==> src/rtl/register_scoreboard.sv <==
// Pending-write scoreboard for long-latency ops: issue marks rd pending, writeback clears it,
// decode gets a RAW/WAW/slot stall. Define SCOREBOARD_BYPASS_EN to unstall on the writeback cycle.
module register_scoreboard #(
  parameter int NUM_REGS        = 32,
  parameter int REG_INDEX_WIDTH = 5,
  parameter int MAX_OUTSTANDING = 4,
  localparam int CountWidth     = $clog2(MAX_OUTSTANDING + 1)
) (
  input  logic                       clk,
  input  logic                       rst_n,
  input  logic                       issue_valid,
  input  logic [REG_INDEX_WIDTH-1:0] issue_rd_index,
  input  logic                       writeback_valid,
  input  logic [REG_INDEX_WIDTH-1:0] writeback_rd_index,
  input  logic [REG_INDEX_WIDTH-1:0] rs1_index_decode,
  input  logic [REG_INDEX_WIDTH-1:0] rs2_index_decode,
  input  logic [REG_INDEX_WIDTH-1:0] rd_index_decode,
  input  logic                       long_latency_decode,
  output logic                       stall_pipeline,
  output logic                       issue_ready,
  output logic [CountWidth-1:0]      outstanding_count,
  output logic [NUM_REGS-1:0]        pending_mask,
  output logic                       protocol_error
);

  localparam logic [CountWidth-1:0] MaxCount = CountWidth'(MAX_OUTSTANDING);

  logic [NUM_REGS-1:0]   pending_q, pending_d;
  logic [CountWidth-1:0] count_q, count_d;
  logic                  error_q, error_d;

  logic [NUM_REGS-1:0]   wb_hit, iss_hit, visible_pending;
  logic                  wb_accept, issue_accept, issue_busy, raw_or_waw;

  assign issue_ready = (count_q < MaxCount);

  // NOTE: every signal written in an always_comb gets a default first, so no path can infer a latch.
  always_comb begin
    wb_hit       = '0;
    iss_hit      = '0;
    wb_accept    = 1'b0;
    issue_accept = 1'b0;
    issue_busy   = 1'b0;
    error_d      = error_q;

    if (writeback_valid && writeback_rd_index != '0) begin
      wb_accept = pending_q[writeback_rd_index];
      wb_hit[writeback_rd_index] = pending_q[writeback_rd_index];
      if (!pending_q[writeback_rd_index]) error_d = 1'b1;
    end

    // A register may be re-issued in the very cycle its previous write retires.
    if (issue_valid && issue_rd_index != '0) begin
      issue_busy = pending_q[issue_rd_index] && !wb_hit[issue_rd_index];
      if (!issue_ready || issue_busy) begin
        error_d = 1'b1;
      end else begin
        issue_accept = 1'b1;
        iss_hit[issue_rd_index] = 1'b1;
      end
    end

    pending_d    = (pending_q & ~wb_hit) | iss_hit;
    pending_d[0] = 1'b0;
    count_d      = count_q + CountWidth'(issue_accept) - CountWidth'(wb_accept);
  end

`ifdef SCOREBOARD_BYPASS_EN
  assign visible_pending = pending_q & ~wb_hit;
`else
  assign visible_pending = pending_q;
`endif

  always_comb begin
    raw_or_waw = 1'b0;
    if (rs1_index_decode != '0 && visible_pending[rs1_index_decode]) raw_or_waw = 1'b1;
    if (rs2_index_decode != '0 && visible_pending[rs2_index_decode]) raw_or_waw = 1'b1;
    if (rd_index_decode  != '0 && visible_pending[rd_index_decode])  raw_or_waw = 1'b1;
  end

  assign stall_pipeline = raw_or_waw | (long_latency_decode & ~issue_ready);

  // NOTE: sequential state uses non-blocking assignments; reset is synchronous, sampled on the edge.
  always_ff @(posedge clk) begin
    if (!rst_n) begin
      pending_q <= '0;
      count_q   <= '0;
      error_q   <= 1'b0;
    end else begin
      pending_q <= pending_d;
      count_q   <= count_d;
      error_q   <= error_d;
    end
  end

  assign pending_mask      = pending_q;
  assign outstanding_count = count_q;
  assign protocol_error    = error_q;

endmodule

==> config.mk <==
export PLATFORM = asap7
export DESIGN_NAME = register_scoreboard
export DESIGN_NICKNAME = d
export VERILOG_FILES = /design/src/rtl/register_scoreboard.sv
export SDC_FILE = /design/constraint.sdc
export NUM_CORES = 1
export LEC_CHECK = 0
export BUFFER_PORTS_ARGS = -buffer_cell BUFx2_ASAP7_75t_R
export CAP_MARGIN = 20
export CORE_AREA = 1.5 1.5 13.2 13.4
export CORNER = TC
export CTS_BUF_LIST = BUFx16f_ASAP7_75t_R
export CTS_CLUSTER_DIAMETER = 30
export DETAILED_ROUTE_END_ITERATION = 10
export DIE_AREA = 0 0 14.7 14.9
export GPL_TIMING_DRIVEN = 0
export PLACE_DENSITY = 0.68
export SYNTH_ARGS = -nofsm -noshare
export SYNTH_HDL_FRONTEND = slang
export SYNTH_SLANG_ARGS = --single-unit
==> constraint.sdc <==
# times in ps, capacitances in fF
create_clock -name clk -period 1010 [get_ports clk]
set_input_delay 101 -clock clk [delete_from_list [all_inputs] [get_ports clk]]
set_output_delay 101 -clock clk [all_outputs]
set_load 1 [all_outputs]
# [Word level (Yosys, flattened, before mapping)]
# Cells that the tools add are included.
# W data, S select, Z words.
[classes] add_sub_neg=2 magnitude_cmp=8 muxes=29 bitwise_logic=7 n_reduce_logical=16
[op_table] cell="$mux W32" n=3
[op_table] cell="$and A32 B32 Y32" n=2
[op_table] cell="$not A32 Y32" n=1
[op_table] cell="$or A32 B32 Y32" n=1
[op_table] cell="$bmux W1 S5" n=6
[op_table] cell="$lt A5 B6 Y1 const B" n=5
[op_table] cell="$reduce_bool A5 Y1" n=5
[op_table] cell="$mux W1" n=18
[op_table] cell="$demux W1 S5" n=2
[op_table] cell="$ge A5 B1 Y1 const B" n=2
[op_table] cell="$logic_and A1 B1 Y1" n=8
[op_table] cell="$add A3 B1 Y3" n=1
[op_table] cell="$lt A3 B3 Y1 const B" n=1
[op_table] cell="$sub A3 B1 Y3" n=1
[op_table] cell="$logic_not A1 Y1" n=2
[op_table] cell="$and A1 B1 Y1" n=1
[op_table] cell="$logic_or A1 B1 Y1" n=1
[op_table] cell="$not A1 Y1" n=1
[op_table] cell="$or A1 B1 Y1" n=1
[word_totals] reg_bits=36 input_bits=30 word_cells=66

# [Logic depth before layout (Yosys ltp)]
# Gate-level depths: netlist of run 1.
[depth] word_depth=15 mapped_depth=17 mapped_depth_nobuf=14

# [Worst setup path after synthesis of run 1]
# Ideal clock, no wire load.
[synth_path] path_type="input to register" start="in writeback_rd_index[2]" end="reg count_q[2] (netlist: outstanding_count[2])" arrival_time_ps=508.9 required_ps=992.8 slack_ps=484.0 path_stages=17 path_buffers=3 path_cell_list="BUFx6f > INVx5 > BUFx12f > AND3x1 > AO32x1 > AOI22x1 > AND4x1 > BUFx6f > OR4x1 > AO221x1 > OA21x2 > OR3x1 > AO21x1 > FAx1 > XNOR2x2 > XNOR2x2 > AND2x2"
[synth_via] elab_chain_len=15
[synth_lines] element="from (decl)" line="14" text="input logic [REG_INDEX_WIDTH-1:0] writeback_rd_index,"
[synth_lines] element="$lt A5 B6 Y1 (implied by the code) / $ge A5 B1 Y1 (equally long branches)" line="48" text="wb_hit[writeback_rd_index] = pending_q[writeback_rd_index];"
[synth_lines] element="$logic_and A1 B1 Y1 (implied by the code)" line="48"
[synth_lines] element="$mux W1 (implied by the code)" line="48"
[synth_lines] element="$demux W1 S5" line="48"
[synth_lines] element="$and A32 B32 Y32 (no line)"
[synth_lines] element="$mux W32" line="46" text="if (writeback_valid && writeback_rd_index != '0) begin"
[synth_lines] element="$bmux W1 S5" line="54" text="issue_busy = pending_q[issue_rd_index] && !wb_hit[issue_rd_index];"
[synth_lines] element="$mux W1 (implied by the code)" line="54"
[synth_lines] element="$logic_not A1 Y1" line="54"
[synth_lines] element="$logic_and A1 B1 Y1" line="54"
[synth_lines] element="$logic_or A1 B1 Y1" line="55" text="if (!issue_ready || issue_busy) begin"
[synth_lines] element="$mux W1" line="55"
[synth_lines] element="$mux W1" line="53" text="if (issue_valid && issue_rd_index != '0) begin"
[synth_lines] element="$add A3 B1 Y3" line="65" text="count_d = count_q + CountWidth'(issue_accept) - CountWidth'(wb_accept);"
[synth_lines] element="$sub A3 B1 Y3 *" line="65"
[synth_lines] element="to (signal assigned)" line="91" text="count_q <= count_d;"
[synth_lines] element="to (decl)" line="29" text="logic [CountWidth-1:0] count_q, count_d;"
# Mark *: on every way between the ends. The rest lies on a longest branch, timed or not. The select of a mux whose other input is x is not followed.
# A chain may end at the register's enable or synchronous reset.

# [Worst setup path in the final report of run 1]
[layout_path] start="in writeback_rd_index[4]" end="reg count_q[2] (netlist: outstanding_count[2])"
# The elaborated chain is that of the path after synthesis.

==> results of run 1 <==
metal layers:
| layer | global-route usage | vias to the layer above | share of wire |
|---|---|---|---|
| M7 | 0 | - | 0 |
| M6 | 0 | 0 | 0 |
| M5 | 0.0153 | 0 | 0.021 |
| M4 | 0.0256 | 47 | 0.15 |
| M3 | 0.194 | 488 | 0.49 |
| M2 | 0.209 | 2823 | 0.34 |
| M1 | - | 1944 | - |
worst max-delay path: cells and delay by family:
family	cells	cell delay [ps]
XOR/XNOR	2	69
AND/OR/NAND/NOR	4	140
adder cells (fa/ha/maj)	1	25
buffers and inverters	2	48
AO/OA/AOI/OAI	5	162
how the worst max path moves through the flow:
stage / from / end / slack, ps
floorplan: writeback_rd_index[2] / outstanding_count[2] / 484
global placement: writeback_rd_index[4] / outstanding_count[2] / 454
detailed placement: writeback_rd_index[4] / outstanding_count[2] / 448
CTS: writeback_rd_index[4] / outstanding_count[2] / 492
global route: writeback_rd_index[4] / outstanding_count[2] / 480
finish: writeback_rd_index[4] / outstanding_count[2] / 488
cells by family (layout without fill, tap and decap cells):
family          after synthesis  count (layout)  synth area share
compound gates              194             194             0.385
xor+xnor                      6               6            0.0179
fa+ha+maj                     1               1           0.00380
buf+inv                      99             163             0.117
flops                        35              35             0.190
other cells                   1               1          0.000815
simple gates                172             172             0.286
layout make-up:
type | count | area, µm² | area share
Buffer | 36 | 3.44 | 0.0555
Tie cell | 1 | 0.0437 | 0.000705
Inverter | 63 | 2.83 | 0.0456
Clock inverter | 3 | 0.146 | 0.00235
Multi-Input combinational cell | 373 | 37.1 | 0.599
Tap cell | 86 | 2.51 | 0.0404
Clock buffer | 5 | 1.60 | 0.0259
Timing Repair Buffer | 56 | 4.08 | 0.0658
Sequential cell | 35 | 10.2 | 0.165
state kept, by name (all words and copies together) (netlist names):
signal             count
outstanding_count      3
pending_mask          31
protocol_error         1
where the power goes:
part / leakage, nW / switching, mW / total, mW / internal (mW)
combinational: 49.8 / 0.0216 / 0.0416 / 0.0199
clock: 2.66 / 0.0183 / 0.0531 / 0.0347
sequential: 7.69 / 0.00145 / 0.0455 / 0.0440
stage by stage:
stage,hold slack [ps],util,total power [mW]
final,86.0,0.458,0.140
after global routing,91.9,0.458,0.143
after global placement,84.4,0.445,0.0869
after detailed placement,85.9,0.445,0.0875
after CTS,86.5,0.458,0.139
after floorplan,85.9,-,0.0786
placed cells by master, fill, tap and decap left out, drive strengths merged, types with 2 or more instances in the layout:
master,n
AND2,13
AND3,24
AND4,4
AO21,69
AO221,2
AO32,14
AOI22,4
BUF,97
DFFHQN,35
INV,66
NAND2,57
NOR2,25
OA21,18
OA211,84
OAI21,2
OR2,3
OR3,40
OR4,4
XNOR2,5
==> results.toml, run 1 <==
[status]
status = "finished clean"

[power_and_ir_drop]
vdd_drop_max_uv = 815
p_leak_nw = 60.2
power.density_mw_per_mm2 = 2260

[floorplan]
dieWidth_um = 14.7
coreArea_um2 = 135
fp-row-count = 43
ios = 68
start_util = 0.396
fp.dieH_um = 14.9
die_area_um2 = 219

[synth]
syn-num-nets = 539
synth-main-ff-cell = "DFFHQNx1"
synth-seq-area-share = 0.190
yosys-top-cells-area = "DFFHQNx1 (19%), OA211x2 (18%), AO21x1 (9.9%), NAND2x1 (9.3%), OR3x1 (6.5%)"
yosys_warnings = 1
netlist_top_cells_count = "OA211x2 (84), AO21x1 (61), INVx1 (61)"
synth_top_area_frac = 0.190
yosysMostFrequentCell = "OA211x2"
async_flop_share = 0
ys_ff_latch = 35
synth_top_area_cell = "DFFHQNx1"
avgSynthCellArea_um2 = 0.106
synth_cells = 508
yosys.cell_types.count = 34
synth_area_um2 = 53.7

[setup_path]
ff2ff_path_depth = 15
cp.required_ps = 1037
reg2reg_to = "outstanding_count[2]"
path_cells = "BUFx2 > BUFx2 > OR3x1 > OAI21x1 > OR5x1 > OA211x2 > AO221x1 > OA21x2 > OR3x1 > AO21x1 > FAx1 > XNOR2x2 > XNOR2x2 > AND2x2"
cp-start-kind = "input port"
reg2reg_from = "pending_mask[11]"
r2r_setup_slack_ps = 503
cp_data_arrival_time_ps = 549
endpoint_kind = "register"
slowest_delay_ps = 52
criticalPathCategory = "in2reg"
cp_max_fo = 10
cp_slowest_cell = "OR5x1"

[cells_and_area]
drive_gt1_frac = 0.414
fillCellCount = 756
fin_nets = 602
diodes = 0
fin_area_um2 = 62.0
fin_cells = 658
syn2layout_area_growth_pct = 15.5

[cts]
cts_tree = "built"
cts_hold_buf = 0
cts_setup_buffers = 0
numCtsBuffers = 5
clock-root-buffer = "BUFx16f"
cts_resized = 0
clk_latency_ps = 40
clkSinkCount = 35
cts_buffer_depth = 2
clk_pin_slew_worst_paths_ps = 10
htreeDepth = 2

[timing]
period_share = 0.516
slew_headroom = 0.766
timing.final.ws_setup_ps = 488
rsz0062_at_grt = "no"
slew_violations = 0
fmax_mhz = 1920
hold_viol_final = 0
worst_pin_slew_ps = 74.8
skew_ps = 2.29
fin_crit_ps = 522
tns_ps = 0
setup_violations = 0

[worst_hold_path]
hold_path.class = "reg2reg"
hold_start = "protocol_error"
whs_path_depth = 3
whs_endpoint = "protocol_error"

[routing]
wl_m2_um = 586
route.detailed.drc = 0
drt_first_pass_iters = 3
wl_m4_um = 258
detail_route.iter0.violations = 182
wl_m3_um = 849
finalWirelength_um = 1730
dr_total_vias = 5302
drtAntennaViolNets = 0
wl_per_cell_um = 2.63
via_per_inst = 8.06

[grt]
grt.total_usage = 0.0921
grt_pass1_wl_um = 2540
gr-total-overflow = 0
grt_start_max_net_pins = 11
grt_pass1_vias = 4620

[placed_design]
dpl_cell_area_um2 = 60.3
pre_cts_slack_ps = 448
gp_congestion = 0.594
dp_cells = 650
io_buffers = 56
dp_hpwl_um = 1350

[flow_run]
cap_violations = 0
Power figures use the tool's default switching activity.
==> run 2, diff against run 1 <==
Settings changed: PLACE_DENSITY 0.68 to 0.7.
Clock period 1010 ps to 450 ps, I/O delays scaled along.
==> run 2 against run 1 <==
The run now ends with negative setup slack unresolved; power grew 130%; setup slack worse by 500 ps; cell count increased by 5.2%; sequential share of layout area fell by 0.72 points; critical path depth increased by 1; via count rose by 2.1%; critical path type is now reg2reg; largest cell class unchanged.
==> results.toml, run 2 (same netlist as run 1, synthesis figures left out) <==
[cells_and_area]
seqCellArea_um2 = 10.3
fillCellCount = 755
diodes = 0
syn2layout_area_growth_pct = 21.7
drive_gt1_frac = 0.480
final_cell_mix = "OA211x2 (84), BUFx2 (82), AO21x1 (61), NAND2x1 (57), INVx1 (48)"
fin_nets = 636
fin_area_um2 = 65.3
final_common_cell = "OA211x2"
multi_input_area_um2 = 37.1
largest_register_ffs = 31

[setup_path]
cp-start-kind = "register"
slowest_delay_ps = 62
cp.required_ps = 479
cp_data_arrival_time_ps = 494
path_cells = "NOR2x1 > AO21x1 > AO32x1 > AOI22x1 > AND4x1 > BUFx6f > OR4x1 > AO221x1 > OA21x2 > OR3x1 > AO21x1 > FAx1 > XNOR2x2 > XNOR2x2 > AND2x2"
reg2reg_from = "pending_mask[9]"
criticalPathCategory = "reg2reg"
r2r_setup_slack_ps = -15
crit_start = "pending_mask[9]"
ff2ff_path_depth = 15
reg2reg_to = "outstanding_count[2]"
cp_slowest_cell = "DFFHQNx2"
cp_max_fo = 8
endpoint_kind = "register"

[timing]
slew_headroom = 0.770
timing.final.ws_setup_ps = -14.7
skew_ps = 2.19
fin_crit_ps = 465
hold_viol_final = 0
slew_violations = 0
tns_ps = -14.7
fmax_mhz = 2150
period_share = 1.03
worst_pin_slew_ps = 73.7
setup_violations = 1
rsz0062_at_grt = "yes"

[cts]
cts_buffer_depth = 2
clk_latency_ps = 40
clock-root-buffer = "BUFx16f"
cts_hold_buf = 0
clk_pin_slew_worst_paths_ps = 10
cts_tree = "built"
numCtsBuffers = 5
clkSinkCount = 35
htreeDepth = 2

[status]
violations = "negative setup slack"
status = "complete, but fails checks"

[floorplan]
fp-row-count = 43
ios = 68
dieWidth_um = 14.7
start_util = 0.396
die_area_um2 = 219
fp.dieH_um = 14.9
coreArea_um2 = 135

[power_and_ir_drop]
vdd_drop_max_uv = 2090
p_switching_uw = 92.1
pwr-share-comb = 0.306
power_frac_seq = 0.322
p_leak_nw = 68.1
power.density_mw_per_mm2 = 4830
p_int_uw = 224
power_switching_share = 0.292
pwr-share-clk = 0.373

[grt]
grt_pass1_vias = 4878
gr-total-overflow = 0
grt_start_max_net_pins = 11
grt.total_usage = 0.0945
grt_pass1_wl_um = 2640

[worst_hold_path]
whs_endpoint = "pending_mask[2]"
hold_start = "rst_n"
hold_path.class = "in2reg"
whs_path_depth = 3

[routing]
detail_route.iter0.violations = 182
finalWirelength_um = 1760
route.detailed.drc = 0
drtAntennaViolNets = 0
drt_first_pass_iters = 4
wl_per_cell_um = 2.55
via_per_inst = 7.82
dr_total_vias = 5414

[placed_design]
dp_hpwl_um = 1340
io_buffers = 56
dpl_cell_area_um2 = 60.3
gp_congestion = 0.598

[flow_run]
cap_violations = 0
==> run 2: per-stage QoR <==
| step | hold WS [ps] | utilization | setup WS [ps] | instances | total power [mW] |
|---|---|---|---|---|---|
| after floorplan | 68.9 | - | -19.4 | 508 | 0.176 |
| after global placement | 84.3 | 0.445 | -49.2 | 650 | 0.195 |
| after detailed placement | 85.8 | 0.445 | -50.6 | 650 | 0.196 |
| after CTS | 58.8 | 0.476 | -13.5 | 682 | 0.314 |
| after global routing | 61.3 | 0.482 | -26.0 | 692 | 0.322 |
| final | 60.9 | 0.482 | -14.7 | 692 | 0.316 |
==> run 2: repair_timing <==
item / CTS / global route
setup buffers: 24 / 12
setup endpoints to repair: 2 / 1
pin swaps: 2 / 9
gates resized for setup: 21 / 3
==> run 2: how the worst max path moves through the flow <==
stage	slack (ps)	cells after the start	end
after global routing	-26	15	outstanding_count[2]
after CTS	-13	15	outstanding_count[2]
after detailed placement	-51	14	outstanding_count[2]
after global placement	-49	15	outstanding_count[2]
final	-15	15	outstanding_count[2]
after floorplan	-19	17	outstanding_count[2]
==> run 2: metal layers <==
metal	GRT usage	vias up	wire, µm
M1	-	2012	-
M2	0.207	2795	549
M3	0.195	544	863
M6	0	0	0
M7	0	-	0
M5	0.0207	0	56
M4	0.0338	63	292
==> run 2: critical path, delay by kind of cell (launching register included) <==
kind / cells / cell delay, ps
AOI/OAI and AO/OA: 6 / 154
xor gates and xnor gates: 2 / 70
adders and majority gates: 1 / 26
buffers and inverters: 1 / 20
DFF: 1 / 62
and+or+nand+nor: 5 / 120
==> run 2: layout make-up <==
type,instances,area share
well taps,86,0.0384
plain buffers,34,0.0505
multi-input cells,373,0.569
repair buffers,92,0.111
clock buffers,5,0.0246
inverters,63,0.0467
flip-flops and latches,35,0.157
clock inverters,3,0.00223
tie cells,1,0.000670
==> run 2: power groups by stage <==
stage / clock, mW / sequential (mW) / combinational (mW)
after CTS: 0.117 / 0.102 / 0.0950
after detailed placement: 0 / 0.104 / 0.0919
after global routing: 0.120 / 0.102 / 0.100
final: 0.118 / 0.102 / 0.0966
after global placement: 0 / 0.104 / 0.0908
after floorplan: 0 / 0.104 / 0.0726
